The PDK used here is IHP SG13G2 with a modified .lib file: the timing, capacitance and power values were changed, while the .lef, .gds and wire RC files are unchanged. All results below are for the modified .lib, and differ from what the original PDK gives.

==> config.mk <==
export PLATFORM = ihp-sg13g2
export DESIGN_NAME = seq_mag_comparator
export DESIGN_NICKNAME = d
export VERILOG_FILES = /design/src/rtl/seq_mag_comparator.sv
export SDC_FILE = /design/constraint.sdc
export NUM_CORES = 1
export LEC_CHECK = 0
export BUFFER_PORTS_ARGS = -buffer_cell sg13g2_buf_2
export CAP_MARGIN = 20
export CORE_AREA = 18 18 81 84
export CTS_BUF_LIST = sg13g2_buf_2 sg13g2_buf_4 sg13g2_buf_8
export CTS_CLUSTER_DIAMETER = 60
export DETAILED_ROUTE_END_ITERATION = 10
export DIE_AREA = 0 0 99 102
export GPL_TIMING_DRIVEN = 0
export LIB_FILES = /design/modified/sg13g2_stdcell_typ_1p20V_25C.lib
export PLACE_DENSITY = 0.84
export SYNTH_ARGS = -nofsm -noshare
export SYNTH_HDL_FRONTEND = slang
export SYNTH_SLANG_ARGS = --single-unit
==> constraint.sdc <==
create_clock -name clk -period 3.7 [get_ports clk]
set_input_delay 0.37 -clock clk [delete_from_list [all_inputs] [get_ports clk]]
set_output_delay 0.37 -clock clk [all_outputs]
set_load 0.1 [all_outputs]
==> src/rtl/seq_mag_comparator.sv <==
// Sequential magnitude comparator: walks the captured operands MSB first,
// one bit per clock, and reports lt/gt/eq with a one-cycle done pulse.
//
// Parameters:
//   WIDTH      operand width in bits (2..32)
//   EARLY_EXIT 1: stop at the first differing bit; 0: always WIDTH cycles
// Ports:
//   clk        clock, rising edge
//   rst_n      asynchronous active-low reset
//   start      compare request, accepted in IDLE or DONE
//   is_signed  two's complement operands (captured with start)
//   A, B       operands (captured with start)
//   busy       high while a comparison is running
//   done       one-cycle pulse when lt/gt/eq become valid
//   lt, gt, eq comparison result, held until the next accepted start
module seq_mag_comparator #(
    parameter int unsigned WIDTH      = 8,
    parameter bit          EARLY_EXIT = 1'b1
) (
    input  logic             clk,
    input  logic             rst_n,
    input  logic             start,
    input  logic             is_signed,
    input  logic [WIDTH-1:0] A,
    input  logic [WIDTH-1:0] B,
    output logic             busy,
    output logic             done,
    output logic             lt,
    output logic             gt,
    output logic             eq
);

    localparam int unsigned IW = (WIDTH > 1) ? $clog2(WIDTH) : 1;

    typedef enum logic [1:0] {
        IDLE = 2'd0,
        RUN  = 2'd1,
        DONE = 2'd2
    } state_t;

    state_t           state;
    logic [WIDTH-1:0] a_q;
    logic [WIDTH-1:0] b_q;
    logic             sgn_q;
    logic [IW-1:0]    idx;

    // Per-bit decision for the bit currently under the index
    logic bit_a;
    logic bit_b;
    logic diff;
    logic at_msb;
    logic at_lsb;
    logic a_wins;
    logic found;

    always_comb begin
        bit_a  = a_q[idx];
        bit_b  = b_q[idx];
        diff   = bit_a ^ bit_b;
        at_msb = (idx == IW'(WIDTH - 1));
        at_lsb = (idx == '0);
        // The sign bit carries inverted weight for two's complement operands
        a_wins = (at_msb && sgn_q) ? ~bit_a : bit_a;
        // A decision already latched (only reachable when EARLY_EXIT=0)
        found  = lt | gt;
    end

    // State, captured operands, bit index and registered outputs
    always_ff @(posedge clk or negedge rst_n) begin
        if (!rst_n) begin
            state <= IDLE;
            a_q   <= '0;
            b_q   <= '0;
            sgn_q <= 1'b0;
            idx   <= '0;
            busy  <= 1'b0;
            done  <= 1'b0;
            lt    <= 1'b0;
            gt    <= 1'b0;
            eq    <= 1'b0;
        end else begin
            case (state)
                IDLE, DONE: begin
                    done <= 1'b0;
                    if (start) begin
                        state <= RUN;
                        a_q   <= A;
                        b_q   <= B;
                        sgn_q <= is_signed;
                        idx   <= IW'(WIDTH - 1);
                        busy  <= 1'b1;
                        lt    <= 1'b0;
                        gt    <= 1'b0;
                        eq    <= 1'b0;
                    end else begin
                        state <= IDLE;
                    end
                end

                RUN: begin
                    // Only the first difference decides the result
                    if (!found && diff) begin
                        gt <= a_wins;
                        lt <= ~a_wins;
                    end
                    if ((EARLY_EXIT && diff) || at_lsb) begin
                        state <= DONE;
                        busy  <= 1'b0;
                        done  <= 1'b1;
                        eq    <= ~found & ~diff;
                    end else begin
                        idx <= idx - IW'(1);
                    end
                end

                default: begin
                    state <= IDLE;
                    busy  <= 1'b0;
                    done  <= 1'b0;
                end
            endcase
        end
    end

endmodule

==> ihp-sg13g2_excerpts/config.mk <==
# From ihp-sg13g2/config.mk (excerpt)
# A value set with ?= is a default, which the design's own settings replace.
export DONT_USE_CELLS += \
sg13g2_lgcp_1 \
sg13g2_sighold \
sg13g2_slgcp_1 \
sg13g2_dfrbp_2
export CORE_MARGIN ?= 17.5
export PLACE_DENSITY ?= 0.65
export MIN_ROUTING_LAYER    ?= Metal2
export MAX_ROUTING_LAYER    ?= Metal5
==> ihp-sg13g2_excerpts/tech.lef <==
# From ihp-sg13g2/lef/sg13g2_tech.lef (excerpt)
LAYER Metal1
  TYPE ROUTING ;
  DIRECTION HORIZONTAL ;
  PITCH 0.42 ;
  WIDTH 0.16 ;
END Metal1
LAYER Metal2
  TYPE ROUTING ;
  DIRECTION VERTICAL ;
  PITCH 0.48 ;
  WIDTH 0.20 ;
END Metal2
LAYER Metal3
  TYPE ROUTING ;
  DIRECTION HORIZONTAL ;
  PITCH 0.42 ;
  WIDTH 0.20 ;
END Metal3
LAYER Metal4
  TYPE ROUTING ;
  DIRECTION VERTICAL ;
  PITCH 0.48 ;
  WIDTH 0.20 ;
END Metal4
LAYER Metal5
  TYPE ROUTING ;
  DIRECTION HORIZONTAL ;
  PITCH 0.42 ;
  WIDTH 0.20 ;
END Metal5
# From ihp-sg13g2/lef/sg13g2_stdcell.lef (excerpt)
SITE CoreSite
  CLASS CORE ;
  SIZE 0.48 BY 3.78 ;
END CoreSite
==> ihp-sg13g2_excerpts/setRC.tcl <==
# From ihp-sg13g2/setRC.tcl (excerpt)
# Resistance in kohm and capacitance in pF, per um of wire. Final timing uses extracted values instead.
set_layer_rc -layer Metal2 -resistance 2.53519E-03 -capacitance 1.69121E-04
set_layer_rc -layer Metal3 -resistance 1.54329E-03 -capacitance 1.82832E-04
set_layer_rc -layer Metal4 -resistance 6.31424E-04 -capacitance 1.66454E-04
set_layer_rc -layer Metal5 -resistance 6.84051E-04 -capacitance 8.57431E-05
set_wire_rc -signal -resistance 2.07259E-03 -capacitance 1.73072E-04
set_wire_rc -clock -resistance 2.48603E-03 -capacitance 1.44812E-04
==> ihp-sg13g2_excerpts/modified/cells.lib <==
/* modified .lib (not the original values) */
/* Excerpt of the modified library that the flow read. It holds, for a selection of cell families,
   the type with the most instances after synthesis (run 1). Some cells of the worst setup path
   after synthesis (run 1) are included. Delay tables are given for some arcs of that path, cut to
   the rows and columns near its slews and loads. Where several tables fit an arc's edges, the
   slowest sets its delay; tables that set no delay on this path are left out. Further tables are
   examples, with their first few index points only. Everything else is left out. */
/* /design/modified/sg13g2_stdcell_typ_1p20V_25C.lib (modified) */
library (sg13g2_stdcell_typ_1p20V_25C) {
  delay_model : table_lookup;
  capacitive_load_unit (1,pf);
  leakage_power_unit : "1pW";
  time_unit : "1ns";
  voltage_unit : "1V";
  input_threshold_pct_fall : 50;
  input_threshold_pct_rise : 50;
  nom_voltage : 1.2;
  output_threshold_pct_fall : 50;
  output_threshold_pct_rise : 50;
  slew_lower_threshold_pct_fall : 20;
  slew_lower_threshold_pct_rise : 20;
  slew_upper_threshold_pct_fall : 80;
  slew_upper_threshold_pct_rise : 80;
  power_lut_template (POWER_7x7ds1) {
    variable_1 : input_transition_time;
    variable_2 : total_output_net_capacitance;
  }
  lu_table_template (TIMING_DELAY_7x7ds1) {
    variable_1 : input_net_transition;
    variable_2 : total_output_net_capacitance;
  }
  power_lut_template (passive_POWER_7x1ds1) {
    variable_1 : input_transition_time;
  }
  cell (sg13g2_a21oi_2) {
    area : 14.5152;
    cell_leakage_power : 341.13;
    pin (Y) {
      direction : "output";
      function : "!((A1*A2)+B1)";
      max_capacitance : 0.6;
    }
    pin (A1) {
      direction : "input";
      capacitance : 0.00575491;
    }
    pin (A2) {
      direction : "input";
      capacitance : 0.00601948;
    }
    pin (B1) {
      direction : "input";
      capacitance : 0.00558371;
    }
  }
  cell (sg13g2_a221oi_1) {
    area : 14.5152;
    pin (Y) {
      direction : "output";
      function : "!((A1*A2)+(B1*B2)+C1)";
      max_capacitance : 0.3;
      timing () {
        related_pin : "B1";
        timing_sense : negative_unate;
        timing_type : combinational;
        when : "(A1 * !A2 * B2 * !C1)";
        cell_rise (TIMING_DELAY_7x7ds1) {
          index_1 ("0.0966, 0.174, 0.3294");
          index_2 ("0.001, 0.0234");
          values ( \
            "0.213684, 0.570412", \
            "0.247775, 0.615855", \
            "0.297392, 0.70399" \
          );
        }
      }
    }
    pin (A1) {
      direction : "input";
      capacitance : 0.00293688;
    }
    pin (A2) {
      direction : "input";
      capacitance : 0.00297245;
    }
    pin (B1) {
      direction : "input";
      capacitance : 0.00289528;
    }
    pin (B2) {
      direction : "input";
      capacitance : 0.00299038;
    }
    pin (C1) {
      direction : "input";
      capacitance : 0.00282734;
    }
  }
  cell (sg13g2_buf_1) {
    area : 7.2576;
    cell_leakage_power : 209.602;
    pin (X) {
      direction : "output";
      function : "A";
      max_capacitance : 0.3;
    }
    pin (A) {
      direction : "input";
      capacitance : 0.00294241;
    }
  }
  cell (sg13g2_buf_16) {
    area : 45.36;
    pin (X) {
      direction : "output";
      function : "A";
      max_capacitance : 4.8;
      timing () {
        related_pin : "A";
        timing_sense : positive_unate;
        timing_type : combinational;
        cell_rise (TIMING_DELAY_7x7ds1) {
          index_1 ("0.0186, 0.0966, 0.174");
          index_2 ("0.001, 0.3744");
          values ( \
            "0.0666038, 0.154631", \
            "0.111396, 0.200843", \
            "0.140451, 0.232298" \
          );
        }
      }
    }
    pin (A) {
      direction : "input";
      capacitance : 0.0221649;
    }
  }
  cell (sg13g2_dfrbpq_1) {
    area : 48.9888;
    cell_leakage_power : 581.988;
    pin (Q) {
      direction : "output";
      function : "IQ";
      max_capacitance : 0.3;
      timing () {
        related_pin : "CLK";
        timing_sense : non_unate;
        timing_type : rising_edge;
        cell_rise (TIMING_DELAY_7x7ds1) {
          index_1 ("0.0186, 0.0966");
          index_2 ("0.001, 0.0234");
          values ( \
            "0.175069, 0.248143", \
            "0.217149, 0.290866" \
          );
        }
      }
    }
    pin (CLK) {
      direction : "input";
      capacitance : 0.00268659;
      internal_power () {
        rise_power (passive_POWER_7x1ds1) {
          index_1 ("0.0186, 0.0966, 0.174");
          values ( \
            "0.00883744, 0.0085284, 0.00854952" \
          );
        }
      }
    }
    pin (D) {
      direction : "input";
      capacitance : 0.00137703;
    }
    pin (RESET_B) {
      direction : "input";
      capacitance : 0.00493406;
    }
    ff (IQ,IQN) {
      clear : "RESET_B'";
      clocked_on : "CLK";
      next_state : "D";
    }
  }
  cell (sg13g2_inv_1) {
    area : 5.4432;
    cell_leakage_power : 86.3144;
    pin (Y) {
      direction : "output";
      function : "!(A)";
      max_capacitance : 0.3;
      timing () {
        related_pin : "A";
        timing_sense : negative_unate;
        timing_type : combinational;
        cell_rise (TIMING_DELAY_7x7ds1) {
          index_1 ("0.0186, 0.0966");
          index_2 ("0.001, 0.0234");
          values ( \
            "0.0273511, 0.112913", \
            "0.0529784, 0.169414" \
          );
        }
      }
    }
    pin (A) {
      direction : "input";
      capacitance : 0.00326889;
    }
  }
  cell (sg13g2_mux2_1) {
    area : 18.144;
    cell_leakage_power : 376.899;
    pin (X) {
      direction : "output";
      function : "(!S*A0)+(S*A1)";
      max_capacitance : 0.3;
      internal_power () {
        related_pin : "S";
        rise_power (POWER_7x7ds1) {
          index_1 ("0.0186, 0.0966");
          index_2 ("0.001, 0.0234");
          values ( \
            "0.00744295, 0.00775504", \
            "0.00736805, 0.00766432" \
          );
        }
      }
    }
    pin (A0) {
      direction : "input";
      capacitance : 0.00280836;
    }
    pin (A1) {
      direction : "input";
      capacitance : 0.00291346;
    }
    pin (S) {
      direction : "input";
      capacitance : 0.00510081;
    }
  }
  cell (sg13g2_mux2_2) {
    area : 19.9584;
    pin (X) {
      direction : "output";
      function : "(!S*A0)+(S*A1)";
      max_capacitance : 0.6;
      timing () {
        related_pin : "A1";
        timing_sense : positive_unate;
        timing_type : combinational;
        cell_fall (TIMING_DELAY_7x7ds1) {
          index_1 ("0.0186, 0.0966, 0.174");
          index_2 ("0.001, 0.0468, 0.078");
          values ( \
            "0.142858, 0.250844, 0.298562", \
            "0.183366, 0.291778, 0.340071", \
            "0.217181, 0.328067, 0.376307" \
          );
        }
      }
    }
    pin (A0) {
      direction : "input";
      capacitance : 0.0027998;
    }
    pin (A1) {
      direction : "input";
      capacitance : 0.00290402;
    }
    pin (S) {
      direction : "input";
      capacitance : 0.0050926;
    }
  }
  cell (sg13g2_nand2_1) {
    area : 7.2576;
    cell_leakage_power : 80.4331;
    pin (Y) {
      direction : "output";
      function : "!(A*B)";
      max_capacitance : 0.3;
      timing () {
        related_pin : "A";
        timing_sense : negative_unate;
        timing_type : combinational;
        cell_rise (TIMING_DELAY_7x7ds1) {
          index_1 ("0.0186, 0.0966, 0.174");
          index_2 ("0.001, 0.0234, 0.039");
          values ( \
            "0.0249898, 0.0955463, 0.143106", \
            "0.0480762, 0.142464, 0.19172", \
            "0.0595972, 0.179639, 0.234777" \
          );
        }
      }
    }
    pin (A) {
      direction : "input";
      capacitance : 0.00271277;
    }
    pin (B) {
      direction : "input";
      capacitance : 0.00279943;
    }
  }
  cell (sg13g2_nor2_1) {
    area : 7.2576;
    cell_leakage_power : 105.313;
    pin (Y) {
      direction : "output";
      function : "!(A+B)";
      max_capacitance : 0.3;
      timing () {
        related_pin : "A";
        timing_sense : negative_unate;
        timing_type : combinational;
        cell_rise (TIMING_DELAY_7x7ds1) {
          index_1 ("0.0186, 0.0966, 0.174");
          index_2 ("0.001, 0.0234");
          values ( \
            "0.0419479, 0.172917", \
            "0.0656106, 0.20404", \
            "0.078468, 0.231196" \
          );
        }
      }
      internal_power () {
        related_pin : "B";
        rise_power (POWER_7x7ds1) {
          index_1 ("0.0186, 0.0966, 0.174");
          index_2 ("0.001, 0.0234");
          values ( \
            "0.00167468, 0.00198792", \
            "0.00161214, 0.00179802", \
            "0.00172767, 0.00178143" \
          );
        }
      }
    }
    pin (A) {
      direction : "input";
      capacitance : 0.00291905;
    }
    pin (B) {
      direction : "input";
      capacitance : 0.0028023;
    }
  }
  cell (sg13g2_o21ai_1) {
    area : 9.072;
    cell_leakage_power : 254.546;
    pin (Y) {
      direction : "output";
      function : "!((A1+A2)*B1)";
      max_capacitance : 0.3;
      timing () {
        related_pin : "A1";
        timing_sense : negative_unate;
        timing_type : combinational;
        cell_rise (TIMING_DELAY_7x7ds1) {
          index_1 ("0.0186, 0.0966, 0.174");
          index_2 ("0.001, 0.0234");
          values ( \
            "0.101599, 0.339913", \
            "0.144929, 0.389169", \
            "0.173104, 0.431323" \
          );
        }
      }
    }
    pin (A1) {
      direction : "input";
      capacitance : 0.00401214;
    }
    pin (A2) {
      direction : "input";
      capacitance : 0.00397531;
    }
    pin (B1) {
      direction : "input";
      capacitance : 0.00381946;
    }
  }
  cell (sg13g2_or4_2) {
    area : 16.3296;
    cell_leakage_power : 277.239;
    pin (X) {
      direction : "output";
      function : "(A+B+C+D)";
      max_capacitance : 0.6;
      timing () {
        related_pin : "A";
        timing_sense : positive_unate;
        timing_type : combinational;
        cell_rise (TIMING_DELAY_7x7ds1) {
          index_1 ("0.0186, 0.0966");
          index_2 ("0.001, 0.0468, 0.078");
          values ( \
            "0.0746063, 0.147204, 0.189785", \
            "0.118175, 0.191012, 0.233558" \
          );
        }
      }
    }
    pin (A) {
      direction : "input";
      capacitance : 0.00264496;
    }
    pin (B) {
      direction : "input";
      capacitance : 0.00256998;
    }
    pin (C) {
      direction : "input";
      capacitance : 0.0025374;
    }
    pin (D) {
      direction : "input";
      capacitance : 0.0024494;
    }
  }
  cell (sg13g2_xnor2_1) {
    area : 14.5152;
    pin (Y) {
      direction : "output";
      function : "!(A^B)";
      max_capacitance : 0.3;
      timing () {
        related_pin : "A";
        timing_sense : non_unate;
        timing_type : combinational;
        cell_rise (TIMING_DELAY_7x7ds1) {
          index_1 ("0.0186, 0.0966");
          index_2 ("0.001, 0.0234, 0.039");
          values ( \
            "0.0799623, 0.27403, 0.40623", \
            "0.120449, 0.321317, 0.454052" \
          );
        }
      }
    }
    pin (A) {
      direction : "input";
      capacitance : 0.00500339;
    }
    pin (B) {
      direction : "input";
      capacitance : 0.0045286;
    }
  }
  cell (sg13g2_xor2_1) {
    area : 14.5152;
    cell_leakage_power : 288.315;
    pin (X) {
      direction : "output";
      function : "(A^B)";
      max_capacitance : 0.3;
    }
    pin (A) {
      direction : "input";
      capacitance : 0.00511329;
    }
    pin (B) {
      direction : "input";
      capacitance : 0.00457069;
    }
  }
}
Results with the modified .lib:
# After elaboration in Yosys (flattened, before gate mapping)

Cells that the tools add are included.

Bits in registers: 27
Bits of input ports: 20
Word-level logic and storage cells: 62

Add/subtract/negate cells: 1
Order comparisons: 1
Eq/ne operators: 7
Mux-type cells: 23
Bitwise operators: 7
Reductions and logical operators: 13

Operators with widths:

| operator              | count |
|---|---|
| $mux W1               | 12 |
| $reduce_and A3 Y1     | 3 |
| $ne A2 B2 Y1 const B  | 4 |
| $pmux W1 S2           | 4 |
| $bmux W1 S3           | 2 |
| $mux W3               | 2 |
| $pmux W3 S2           | 1 |
| $lt A3 B4 Y1 const B  | 1 |
| $not A1 Y1            | 4 |
| $pmux W2 S2           | 1 |
| $reduce_and A2 Y1     | 2 |
| $eq A3 B3 Y1 const B  | 1 |
| $logic_not A3 Y1      | 1 |
| $sub A3 B1 Y3 const B | 1 |
| $eq A2 B1 Y1 const B  | 1 |
| $eq A2 B2 Y1 const B  | 1 |
| $logic_and A1 B1 Y1   | 2 |
| $logic_not A2 Y1      | 1 |
| $mux W2               | 1 |
| $reduce_bool A2 Y1    | 1 |
| $reduce_or A2 Y1      | 1 |
| $and A1 B1 Y1         | 1 |
| $logic_not A1 Y1      | 1 |
| $logic_or A1 B1 Y1    | 1 |
| 2 further kinds       | 2 |

# Depth between registers and ports, before layout

Gate-level depths: netlist (run 1).

Word-level depth: 7
Gate-level depth with buffers: 7
Depth with buffers taken out: 6

# Least setup slack after synthesis (run 1)

No wires, ideal clock.

Path type: register -> register
Start point: reg idx[2]
End point: reg idx[1]
Library setup time: 0.180 ns
Data arrival time: 1.489 ns
Data required time: 3.520 ns
Slack: 2.031 ns
Cell stages (with the launch flop): 7
Buffers on the path: 1
Clock period less this slack: 1.669 ns
Cell sequence: dfrbpq_1 buf_16 mux4_1 mux2_2 xnor2_1 a21oi_2 a221oi_1

Word-level cells in the longest chain between the ends: 6

Ends and longest elaborated chain:

| element                               | line   | text |
|---|---|---|
| from (decl)                           | 45     | `logic [IW-1:0] idx;` |
| from (signal assigned)                | 90     | `idx <= IW'(WIDTH - 1);` |
| from (signal assigned)                | 112    | `idx <= idx - IW'(1);` |
| $bmux W1 S3, on equally long branches | 57, 58 |  |
| $mux W1, on equally long branches     | 57, 58 |  |
| $xor A1 B1 Y1                         | 59     | `diff = bit_a ^ bit_b;` |
| $logic_or A1 B1 Y1 (*)                | 106    | `if ((EARLY_EXIT && diff) \|\| at_lsb) begin` |
| $ne A2 B2 Y1 (no line) (*)            | --     |  |
| $reduce_and A3 Y1 (no line) (*)       | --     |  |

Every way passes the cells marked *; elsewhere a longest branch is shown, timed or not. The select of a mux whose other input is x is not followed.
A chain may end at the register's enable or synchronous reset.

# Worst setup path after layout (run 1)

Same ends and word-level chain as after synthesis.

# Use of the excerpt's cells after synthesis (run 1)

Instances and area:

| cell                         | count | area (um2) |
|---|---|---|
| dfrbpq_1                     | 26    | 1273.7 |
| mux2_1                       | 18    | 326.6 |
| inv_1                        | 7     | 38.1 |
| nor2_1                       | 6     | 43.5 |
| nand2_1                      | 5     | 36.3 |
| o21ai_1                      | 4     | 36.3 |
| mux2_2                       | 2     | 39.9 |
| xor2_1                       | 2     | 29.0 |
| buf_1                        | 2     | 14.5 |
| buf_16                       | 1     | 45.4 |
| or4_2                        | 1     | 16.3 |
| a21oi_2                      | 1     | 14.5 |
| a221oi_1                     | 1     | 14.5 |
| xnor2_1                      | 1     | 14.5 |
| types not in the excerpt (9) | 16    | 277.6 |
| all cells                    | 93    | 2220.8 |

# Slew, load and delay along the worst setup path after synthesis (run 1)

No wires, ideal clock.

Path type: register -> register
Clock arrival at the launching flip-flop: 0.0000 ns

Arc by arc:

| cell     | arc    | transitions | input slew (ns) | fanout | load (pF) | arc delay (ns) |
|---|---|---|---|---|---|---|
| dfrbpq_1 | CLK->Q | rise->rise  | 0.0000          | 1      | 0.0225    | 0.2351 |
| buf_16   | A->X   | rise->rise  | 0.1118          | 9      | 0.0538    | 0.1298 |
| mux4_1   | S0->X  | rise->fall  | 0.0373          | 1      | 0.0029    | 0.2575 |
| mux2_2   | A1->X  | fall->fall  | 0.0465          | 3      | 0.0151    | 0.1906 |
| xnor2_1  | A->Y   | fall->rise  | 0.0669          | 5      | 0.0173    | 0.2494 |
| a21oi_2  | A1->Y  | rise->fall  | 0.2541          | 2      | 0.0061    | 0.1914 |
| a221oi_1 | B1->Y  | fall->rise  | 0.1316          | 1      | 0.0014    | 0.2350 |

Data arrival time: 1.4889 ns
Data required time: 3.5198 ns
Slack: 2.0309 ns

Results with the modified .lib:
==> results of run 1 <==
## how the worst max path moves through the flow
stage,start,endpoint,depth (start not counted)
after global placement,idx[2],idx[1],6
after detailed placement,idx[2],idx[1],7
after global routing,idx[2],idx[1],7
final,idx[2],idx[1],7
after CTS,idx[2],idx[1],7
after floorplan,idx[2],idx[1],6
## flip-flops by register name, indices dropped and copies added (netlist names)
name	cells
b_q	8
gt	1
sgn_q	1
lt	1
a_q	8
done	1
eq	1
state	1
busy	1
idx	3
## where the power goes
| group | switching [mW] | total [mW] | internal, mW |
|---|---|---|---|
| clock | 0.0591 | 0.0806 | 0.0214 |
| combinational | 0.211 | 0.392 | 0.180 |
| sequential | 0.0533 | 0.490 | 0.437 |
| total | 0.324 | 0.963 | 0.639 |
## worst register-to-register path, stage by stage (launching register included)
cell      delay [ns]
dfrbpq_1        0.28
buf_16          0.12
buf_1           0.29
mux4_1          0.38
mux2_2          0.21
xnor2_1         0.30
a21oi_2         0.22
a221oi_1        0.27
## metal layers
| layer | GRT usage (%) | vias to the layer above |
|---|---|---|
| Metal4 | 0 | 0 |
| Metal2 | 14.7 | 378 |
| Metal5 | 0 | - |
| Metal1 | - | 431 |
| Metal3 | 8.18 | 14 |
## per-stage QoR
step	util (%)	total power [mW]	hold WS [ns]
after detailed placement	62.1	0.892	0.362
final	63.5	0.963	0.320
after global routing	63.5	1.03	0.286
after global placement	60.8	0.869	0.344
after CTS	63.5	0.970	0.309
after floorplan	-	0.802	0.348
## logic make-up (layout without fill, tap and decap cells)
family / count (synthesis) / after routing / share of synthesized area (%)
buf+inv: 10 / 48 / 4.41
simple gates: 22 / 22 / 8.91
flops: 26 / 26 / 57.4
xor+xnor: 3 / 3 / 1.96
mux: 24 / 24 / 23.4
compound gates: 8 / 8 / 4.00
## placed cells by master, fill, tap and decap left out, types with 2 or more instances in the layout
cell type,netlist,layout
o21ai_1,4,4
nor4_1,2,2
buf_2,0,29
dfrbpq_1,26,26
mux2_2,2,2
mux2_1,18,18
nor2_1,6,6
inv_1,7,9
buf_1,2,9
mux4_1,4,4
nand2b_1,2,2
xor2_1,2,2
nor3_1,2,2
nand4_1,2,2
nand2_1,5,5
## layout make-up
cell class / count / area [um2] / area share (%)
sequential: 26 / 1270 / 50.0
buffer: 3 / 59.9 / 2.35
inverter: 7 / 38.1 / 1.50
multi-input combinational: 57 / 849 / 33.4
clock buffer: 5 / 45.4 / 1.78
timing repair buffer: 31 / 269 / 10.5
clock inverter: 2 / 10.9 / 0.428
==> impl_metrics.py, run 1 <==
metrics = {
    "placed_design": {
        "place_area_um2": 2490,
        "hpwl_um": 2780,
        "dp.cells": 124,
        "port_buffers": 24,
        "place_congestion": 0.513,
        "post-place-ws_ns": 1.45,
    },
    "worst_setup_path": {
        "rr_worst_depth": 7,
        "r2r_end": "idx[1]",
        "worst_path_max_delay_cell": "mux4_1",
        "criticalPathCategory": "reg -> reg",
        "cp-end-kind": "flop",
        "critical_path.max_fanout": 8,
        "reg2reg_from": "idx[2]",
        "rrSetupSlack_ns": 1.45,
        "crit_chain": "buf_16 -> buf_1 -> mux4_1 -> mux2_2 -> xnor2_1 -> a21oi_2 -> a221oi_1",
        "max_stage_delay_ns": 0.38,
        "required_ns": 3.79,
        "crit_family": "multiplexers",
        "critPathBufInv": 2,
        "cp-start-kind": "flop",
        "arrival_ns": 2.34,
    },
    "synth": {
        "syn_inst": 93,
        "yosysTopAreaCell": "dfrbpq_1",
        "avgSynthCellArea_um2": 23.9,
        "ys_ff_latch": 26,
        "synth_top_area_share_pct": 57.4,
        "syn_area_um2": 2220,
        "synth_most_common_cell": "dfrbpq_1",
        "ys_top_cells_by_count": "dfrbpq_1, mux2_1, inv_1, nor2_1, nand2_1",
        "ys_types": 23,
        "yosysSeqAreaShare_pct": 57.4,
        "ys.flop_type": "dfrbpq_1",
        "synth_nets": 113,
        "synth.area.top_cells": "dfrbpq_1, mux2_1, mux4_1, buf_16, nor2_1",
        "ys_warn_count": 1,
    },
    "job": {
        "max_cap_violations": 0,
    },
    "floorplanning": {
        "die_w_um": 99,
        "start_util_pct": 55.4,
        "die_h_um": 102,
        "dieArea_um2": 10100,
        "ios": 25,
        "core-area_um2": 4010,
        "num_tap_cells": 0,
        "rows": 17,
    },
    "layout": {
        "drive_gt1_share_pct": 26.0,
        "finalNetCount": 151,
        "area_growth_pct": 14.6,
        "diodes": 0,
        "fillers": 200,
        "fin_area_um2": 2550,
        "stdcell_count": 131,
    },
    "clock_network": {
        "h-tree-depth": 2,
        "clock_path_buffers": 2,
        "numCtsBuffers": 5,
        "clk_pin_slew_worst_paths_ns": 0.09,
        "postCtsSetupBuffers": 0,
        "clock_sinks": 26,
        "ctsResizeCount": 0,
        "ctsHoldBuffers": 0,
        "cts-root-buf": "buf_2",
        "cts_tree": "done",
        "clk_latency_ns": 0.27,
    },
    "timing": {
        "setup_ws_ns": 1.45,
        "rsz0062_at_grt": "no",
        "fmax_ghz": 0.444,
        "hold_violations": 0,
        "min_period_ns": 2.25,
        "drv_fanout": 0,
        "tightest_slew_ns": 0.330,
        "skew_ns": 0.00402,
        "slew_violations": 0,
        "fin_crit_sh_pct": 60.9,
        "max_slew_margin_pct": 86.8,
        "setup_viol": 0,
        "finalSetupTns_ns": 0,
    },
    "detailed_routing": {
        "wl_per_cell_um": 27.4,
        "vias_per_cell": 6.28,
        "drt-metal2-wl_um": 2000,
        "antenna_left": 0,
        "vias": 823,
        "wl_metal3_um": 1510,
        "drt_wl_total_um": 3590,
        "drc": 0,
        "wl_metal4_um": 76,
        "drt_iter0_drc": 70,
        "dr.pass1.iters": 4,
        "top_layer_used": "Metal4",
    },
    "hold_path": {
        "holdPathStages": 2,
        "min_path_type": "in -> reg",
        "hold_start": "A[5]",
        "hold_path_end": "a_q[5]",
    },
    "grt": {
        "gr-total-overflow": 0,
        "grt_antenna_before_repair": 0,
        "grt_max_degree": 9,
        "grt_use_total_pct": 5.55,
        "grt_pass1_wl_um": 5940,
        "grt_pass1_vias": 924,
    },
    "pwr": {
        "p_leak_nw": 146,
        "p_per_area_nw_per_um2": 378,
        "peakVddDrop_mv": 2.36,
    },
    "status": {
        "status": "finished, final reports clean",
    },
}
Note: power is estimated with default switching activity, not from simulation.
==> run 2, diff against run 1 <==
ABC_AREA = 1   (was not set)
CORE_AREA = 18 18 87 90   (was 18 18 81 84)
DIE_AREA = 0 0 105 108   (was 0 0 99 102)
PLACE_DENSITY = 0.8   (was 0.84)
clock period = 2.2 ns   (was 3.7 ns; I/O delays follow)
Results with the modified .lib:
==> impl_metrics.py, run 2 <==
metrics = {
    "clock_network": {
        "cts_tree": "done",
        "numCtsBuffers": 5,
        "ctsResizeCount": 0,
        "postCtsSetupBuffers": 0,
        "h-tree-depth": 2,
        "clock_sinks": 26,
        "clk_pin_slew_worst_paths_ns": 0.10,
        "cts-root-buf": "buf_2",
        "ctsHoldBuffers": 0,
        "clock_path_buffers": 2,
        "clk_latency_ns": 0.27,
    },
    "timing": {
        "min_period_ns": 1.80,
        "hold_violations": 0,
        "max_slew_margin_pct": 88.3,
        "rsz0062_at_grt": "no",
        "skew_ns": 0.0131,
        "finalSetupTns_ns": 0,
        "fmax_ghz": 0.555,
        "slew_violations": 0,
        "tightest_slew_ns": 0.293,
        "setup_viol": 0,
        "fin_crit_sh_pct": 81.9,
        "drv_fanout": 0,
    },
    "synth": {
        "syn_inst": 158,
        "syn_area_um2": 2600,
        "synth_top_area_share_pct": 49.1,
        "yosysSeqAreaShare_pct": 49.1,
        "ys_ff_latch": 26,
        "ys_warn_count": 1,
        "ys_types": 22,
        "avgSynthCellArea_um2": 16.4,
        "synth_nets": 178,
        "synth.area.top_cells": "dfrbpq_1, mux2_1, nor2_1, nor2_2, nor3_1",
        "ys.flop_type": "dfrbpq_1",
        "ys_top_cells_by_count": "nor2_1, dfrbpq_1, mux2_1, nor2_2, nand2_1",
        "synth_most_common_cell": "nor2_1",
        "yosysTopAreaCell": "dfrbpq_1",
    },
    "pwr": {
        "peakVddDrop_mv": 4.28,
        "p_leak_nw": 164,
        "p_per_area_nw_per_um2": 595,
    },
    "hold_path": {
        "min_path_type": "in -> reg",
    },
    "detailed_routing": {
        "wl_metal4_um": 112,
        "drt-metal2-wl_um": 2590,
        "antenna_left": 0,
        "drc": 0,
        "vias_per_cell": 5.70,
        "drt_iter0_drc": 110,
        "wl_metal3_um": 1770,
        "vias": 1134,
        "dr.pass1.iters": 4,
        "drt_wl_total_um": 4470,
        "wl_per_cell_um": 22.5,
    },
    "placed_design": {
        "port_buffers": 24,
        "place_congestion": 0.472,
        "hpwl_um": 3690,
    },
    "floorplanning": {
        "rows": 18,
        "dieArea_um2": 11300,
        "start_util_pct": 55.6,
        "die_h_um": 108,
        "die_w_um": 105,
        "num_tap_cells": 0,
        "core-area_um2": 4670,
        "ios": 25,
    },
    "layout": {
        "diodes": 0,
        "drive_gt1_share_pct": 29.1,
        "reg_top3": "a_q: 8 flops, b_q: 8 flops, idx: 3 flops",
        "area_growth_pct": 13.3,
        "final_common_cell": "nor2_1",
        "seqCellArea_um2": 1270,
        "finalNetCount": 219,
        "multi_input_area_um2": 1200,
        "final_cell_mix": "nor2_1, buf_2, dfrbpq_1",
        "final_util_pct": 63.0,
        "fillers": 254,
    },
    "grt": {
        "grt_use_total_pct": 5.95,
        "grt_max_degree": 9,
        "grt_pass1_vias": 1198,
        "grt_pass1_wl_um": 7390,
        "grt_antenna_before_repair": 0,
        "gr-total-overflow": 0,
    },
    "worst_setup_path": {
        "max_stage_delay_ns": 0.32,
        "worst_path_max_delay_cell": "dfrbpq_1",
        "criticalPathCategory": "reg -> reg",
        "crit_chain": "buf_8 -> buf_1 -> nor2_2 -> nor2_1 -> nand2b_1 -> nand2_1 -> nand2_1 -> nand2_2 -> nor2_2 -> nor3_2 -> nor2_2 -> nor2b_1 -> nor2_1",
        "cp-start-kind": "flop",
        "cp-end-kind": "flop",
        "arrival_ns": 1.94,
        "critical-path-top-cell-by-count": "nor2_2",
        "required_ns": 2.34,
        "critical_path.max_fanout": 8,
    },
    "job": {
        "max_cap_violations": 0,
    },
    "status": {
        "status": "finished, final reports clean",
    },
}
run 2: cell types whose count changed after synthesis, moves of 4 or more:
cell	delta
mux4_1	-4
nand2_1	+8
nor2_1	+31
nor2_2	+14
nor3_1	+10
run 2: worst max-delay path, delay by kind of cell (launching register included):
family                 cells  cell delay (ns)
buffers and inverters      2             0.40
DFF                        1             0.32
and+or+nand+nor           11             0.97
run 2: area by class of cell:
cell class	instances	area share, %
flip-flops and latches	26	43.3
multi-input cells	116	40.8
repair buffers	34	9.86
inverters	13	2.90
clock buffers	5	1.54
plain buffers	3	1.29
clock inverters	2	0.370
run 2: final timing paths:
path                        start       end  slack, ns  cells past startpoint
max                        idx[2]    idx[1]       0.40                     13
min                          B[0]    b_q[0]       0.17                      2
max reg2reg                idx[2]    idx[1]       0.40                     13
min reg2reg                    eq        eq       0.35                      2
max in group asynchronous   rst_n    a_q[3]       1.52                      3
min in group asynchronous   rst_n  state[0]       0.54                      3
run 2: kinds of logic (layout without fill, tap and decap cells):
logic type	Yosys count	after routing	share of synthesized area, %
xor+xnor	2	2	1.12
mux	17	17	11.9
buf+inv	16	57	4.75
flops	26	26	49.1
simple gates	95	95	32.3
compound gates	2	2	0.908
run 2: routing by layer:
metal	GRT usage [%]	vias to the layer above	part of all wire, %
Metal1	-	611	-
Metal2	16.4	504	58
Metal3	8.23	19	40
Metal4	0	0	2.5
Metal5	0	-	0
run 2: power by group:
part	total, mW	switching, mW	internal, mW
registers	0.834	0.0916	0.743
logic	0.783	0.510	0.273
clock network	0.135	0.0987	0.0361
total	1.75	0.701	1.05
run 2: metrics by stage:
step	instances	instance area, um2	total power, mW	hold WS [ns]	setup WS, ns
2_1_floorplan	158	2600	1.44	0.329	0.807
3_3_place_gp	182	2810	1.57	0.318	0.857
3_5_place_dp	192	2890	1.63	0.322	0.459
4_1_cts	199	2940	1.76	0.163	0.434
5_1_grt	199	2940	1.87	0.153	0.291
6_report	199	2940	1.75	0.171	0.399
==> run 3, diff against run 2 <==
clock period = 1.75 ns   (was 2.2 ns; I/O delays follow)
Results with the modified .lib:
==> impl_metrics.py, run 3 (synthesized netlist as in run 2, its figures left out) <==
metrics = {
    "status": {
        "status": "finished, final reports clean",
    },
    "grt": {
        "grt_pass1_wl_um": 7410,
        "grt_antenna_before_repair": 0,
        "grt_max_degree": 9,
        "gr-total-overflow": 0,
        "grt_pass1_vias": 1203,
        "grt_use_total_pct": 5.95,
    },
    "floorplanning": {
        "dieArea_um2": 11300,
        "ios": 25,
        "core-area_um2": 4670,
        "num_tap_cells": 0,
        "die_w_um": 105,
        "rows": 18,
        "start_util_pct": 55.6,
        "die_h_um": 108,
    },
    "job": {
        "max_cap_violations": 0,
    },
    "clock_network": {
        "clock_path_buffers": 2,
        "clk_pin_slew_worst_paths_ns": 0.09,
        "cts-root-buf": "buf_2",
        "ctsHoldBuffers": 0,
        "numCtsBuffers": 5,
        "cts_tree": "done",
        "h-tree-depth": 2,
        "clk_latency_ns": 0.26,
        "clock_sinks": 26,
    },
    "layout": {
        "final_cell_mix": "nor2_1, buf_2, dfrbpq_1",
        "final_common_cell": "nor2_1",
        "seqCellArea_um2": 1280,
        "fillers": 255,
        "drive_gt1_share_pct": 30.5,
        "multi_input_area_um2": 1200,
        "finalNetCount": 220,
        "area_growth_pct": 13.8,
        "diodes": 0,
        "reg_top3": "a_q: 8 flops, b_q: 8 flops, idx: 3 flops",
    },
    "timing": {
        "finalSetupTns_ns": 0,
        "rsz0062_at_grt": "no",
        "tightest_slew_ns": 0.292,
        "setup_ws_ns": 0.119,
        "skew_ns": 0.0101,
        "min_period_ns": 1.63,
        "max_slew_margin_pct": 88.4,
        "fin_crit_sh_pct": 93.2,
        "hold_violations": 0,
        "fmax_ghz": 0.613,
        "slew_violations": 0,
        "drv_fanout": 0,
        "setup_viol": 0,
    },
    "detailed_routing": {
        "wl_per_cell_um": 22.6,
        "drc": 0,
        "drt_iter0_drc": 122,
        "wl_metal4_um": 210,
        "drt-metal2-wl_um": 2530,
        "wl_metal3_um": 1770,
        "dr.pass1.iters": 4,
        "antenna_left": 0,
        "vias_per_cell": 5.73,
        "vias": 1146,
        "drt_wl_total_um": 4510,
    },
    "worst_setup_path": {
        "arrival_ns": 1.77,
        "criticalPathCategory": "reg -> reg",
        "critical_path.max_fanout": 8,
        "cp-end-kind": "flop",
        "required_ns": 1.89,
        "cp-start-kind": "flop",
    },
    "hold_path": {
        "min_path_type": "in -> reg",
    },
    "placed_design": {
        "post-place-ws_ns": 0.00895,
        "hpwl_um": 3690,
        "port_buffers": 24,
        "place_congestion": 0.472,
    },
    "pwr": {
        "clkPwrFrac_pct": 7.5,
        "p_int_mw": 1.33,
        "peakVddDrop_mv": 4.28,
        "p_switching_mw": 0.880,
        "sw_frac_of_total_pct": 39.9,
        "power_frac_seq_pct": 47.6,
        "combPwrFrac_pct": 44.9,
        "p_per_area_nw_per_um2": 747,
        "p_leak_nw": 162,
    },
}
[run 3: metrics by stage]
step	hold slack, ns	std cells	utilization [%]	power, mW	area, um2
floorplan	0.284	158	-	1.81	2600
global placement	0.318	182	60.3	1.97	2810
CTS	0.118	199	63.1	2.21	2940
finish	0.132	200	63.3	2.21	2960
global route	0.108	200	63.3	2.37	2960
detailed placement	0.322	192	61.8	2.04	2890
[run 3: power groups by stage]
stage                     combinational [mW]  clock (mW)  sequential [mW]
after floorplan                        0.596           0             1.21
after global placement                 0.909           0             1.06
after detailed placement               0.976           0             1.07
after CTS                              0.981       0.173             1.05
after global routing                    1.10       0.190             1.07
final                                  0.991       0.167             1.05
[run 3: area by class of cell]
| cell class | count | area share (%) |
|---|---|---|
| timing repair buffer | 35 | 10.1 |
| sequential | 26 | 43.2 |
| clock buffer | 5 | 1.53 |
| inverter | 13 | 2.95 |
| clock inverter | 2 | 0.368 |
| buffer | 3 | 1.29 |
| multi-input combinational | 116 | 40.6 |
[run 3: what timing repair did]
| action | 4_1_cts | 5_1_grt |
|---|---|---|
| pin swaps | 0 | 1 |
| setup buffers | 0 | 1 |
| gates resized for setup | 1 | 2 |
| endpoints found under the setup margin | 2 | 3 |
[run 3: routing by layer]
| metal | part of all wire, % | vias up | track usage (%) |
|---|---|---|---|
| Metal5 | 0 | - | 0 |
| Metal4 | 4.7 | 0 | 0 |
| Metal3 | 39 | 34 | 8.23 |
| Metal2 | 56 | 500 | 16.4 |
| Metal1 | - | 612 | - |
[run 3: critical path: stages, from the launching register on]
cell	delay, ns
dfrbpq_2	0.28
buf_8	0.12
buf_2	0.17
nor2_2	0.08
nor2_1	0.08
nand2b_1	0.09
nand2_1	0.05
nand2_1	0.08
nand2_2	0.08
nor2_2	0.06
nor3_2	0.22
nor2_2	0.10
nor2b_1	0.08
nor2_1	0.04
[run 3: final timing paths]
path                         from      to  slack [ns]  depth (start not counted)
setup / recovery           idx[2]  idx[1]        0.12                         13
hold / removal               B[0]  b_q[0]        0.13                          2
setup reg to reg           idx[2]  idx[1]        0.12                         13
hold reg to reg                eq      eq        0.35                          2
max in group asynchronous   rst_n  a_q[3]        1.11                          3
min in group asynchronous   rst_n      gt        0.50                          3
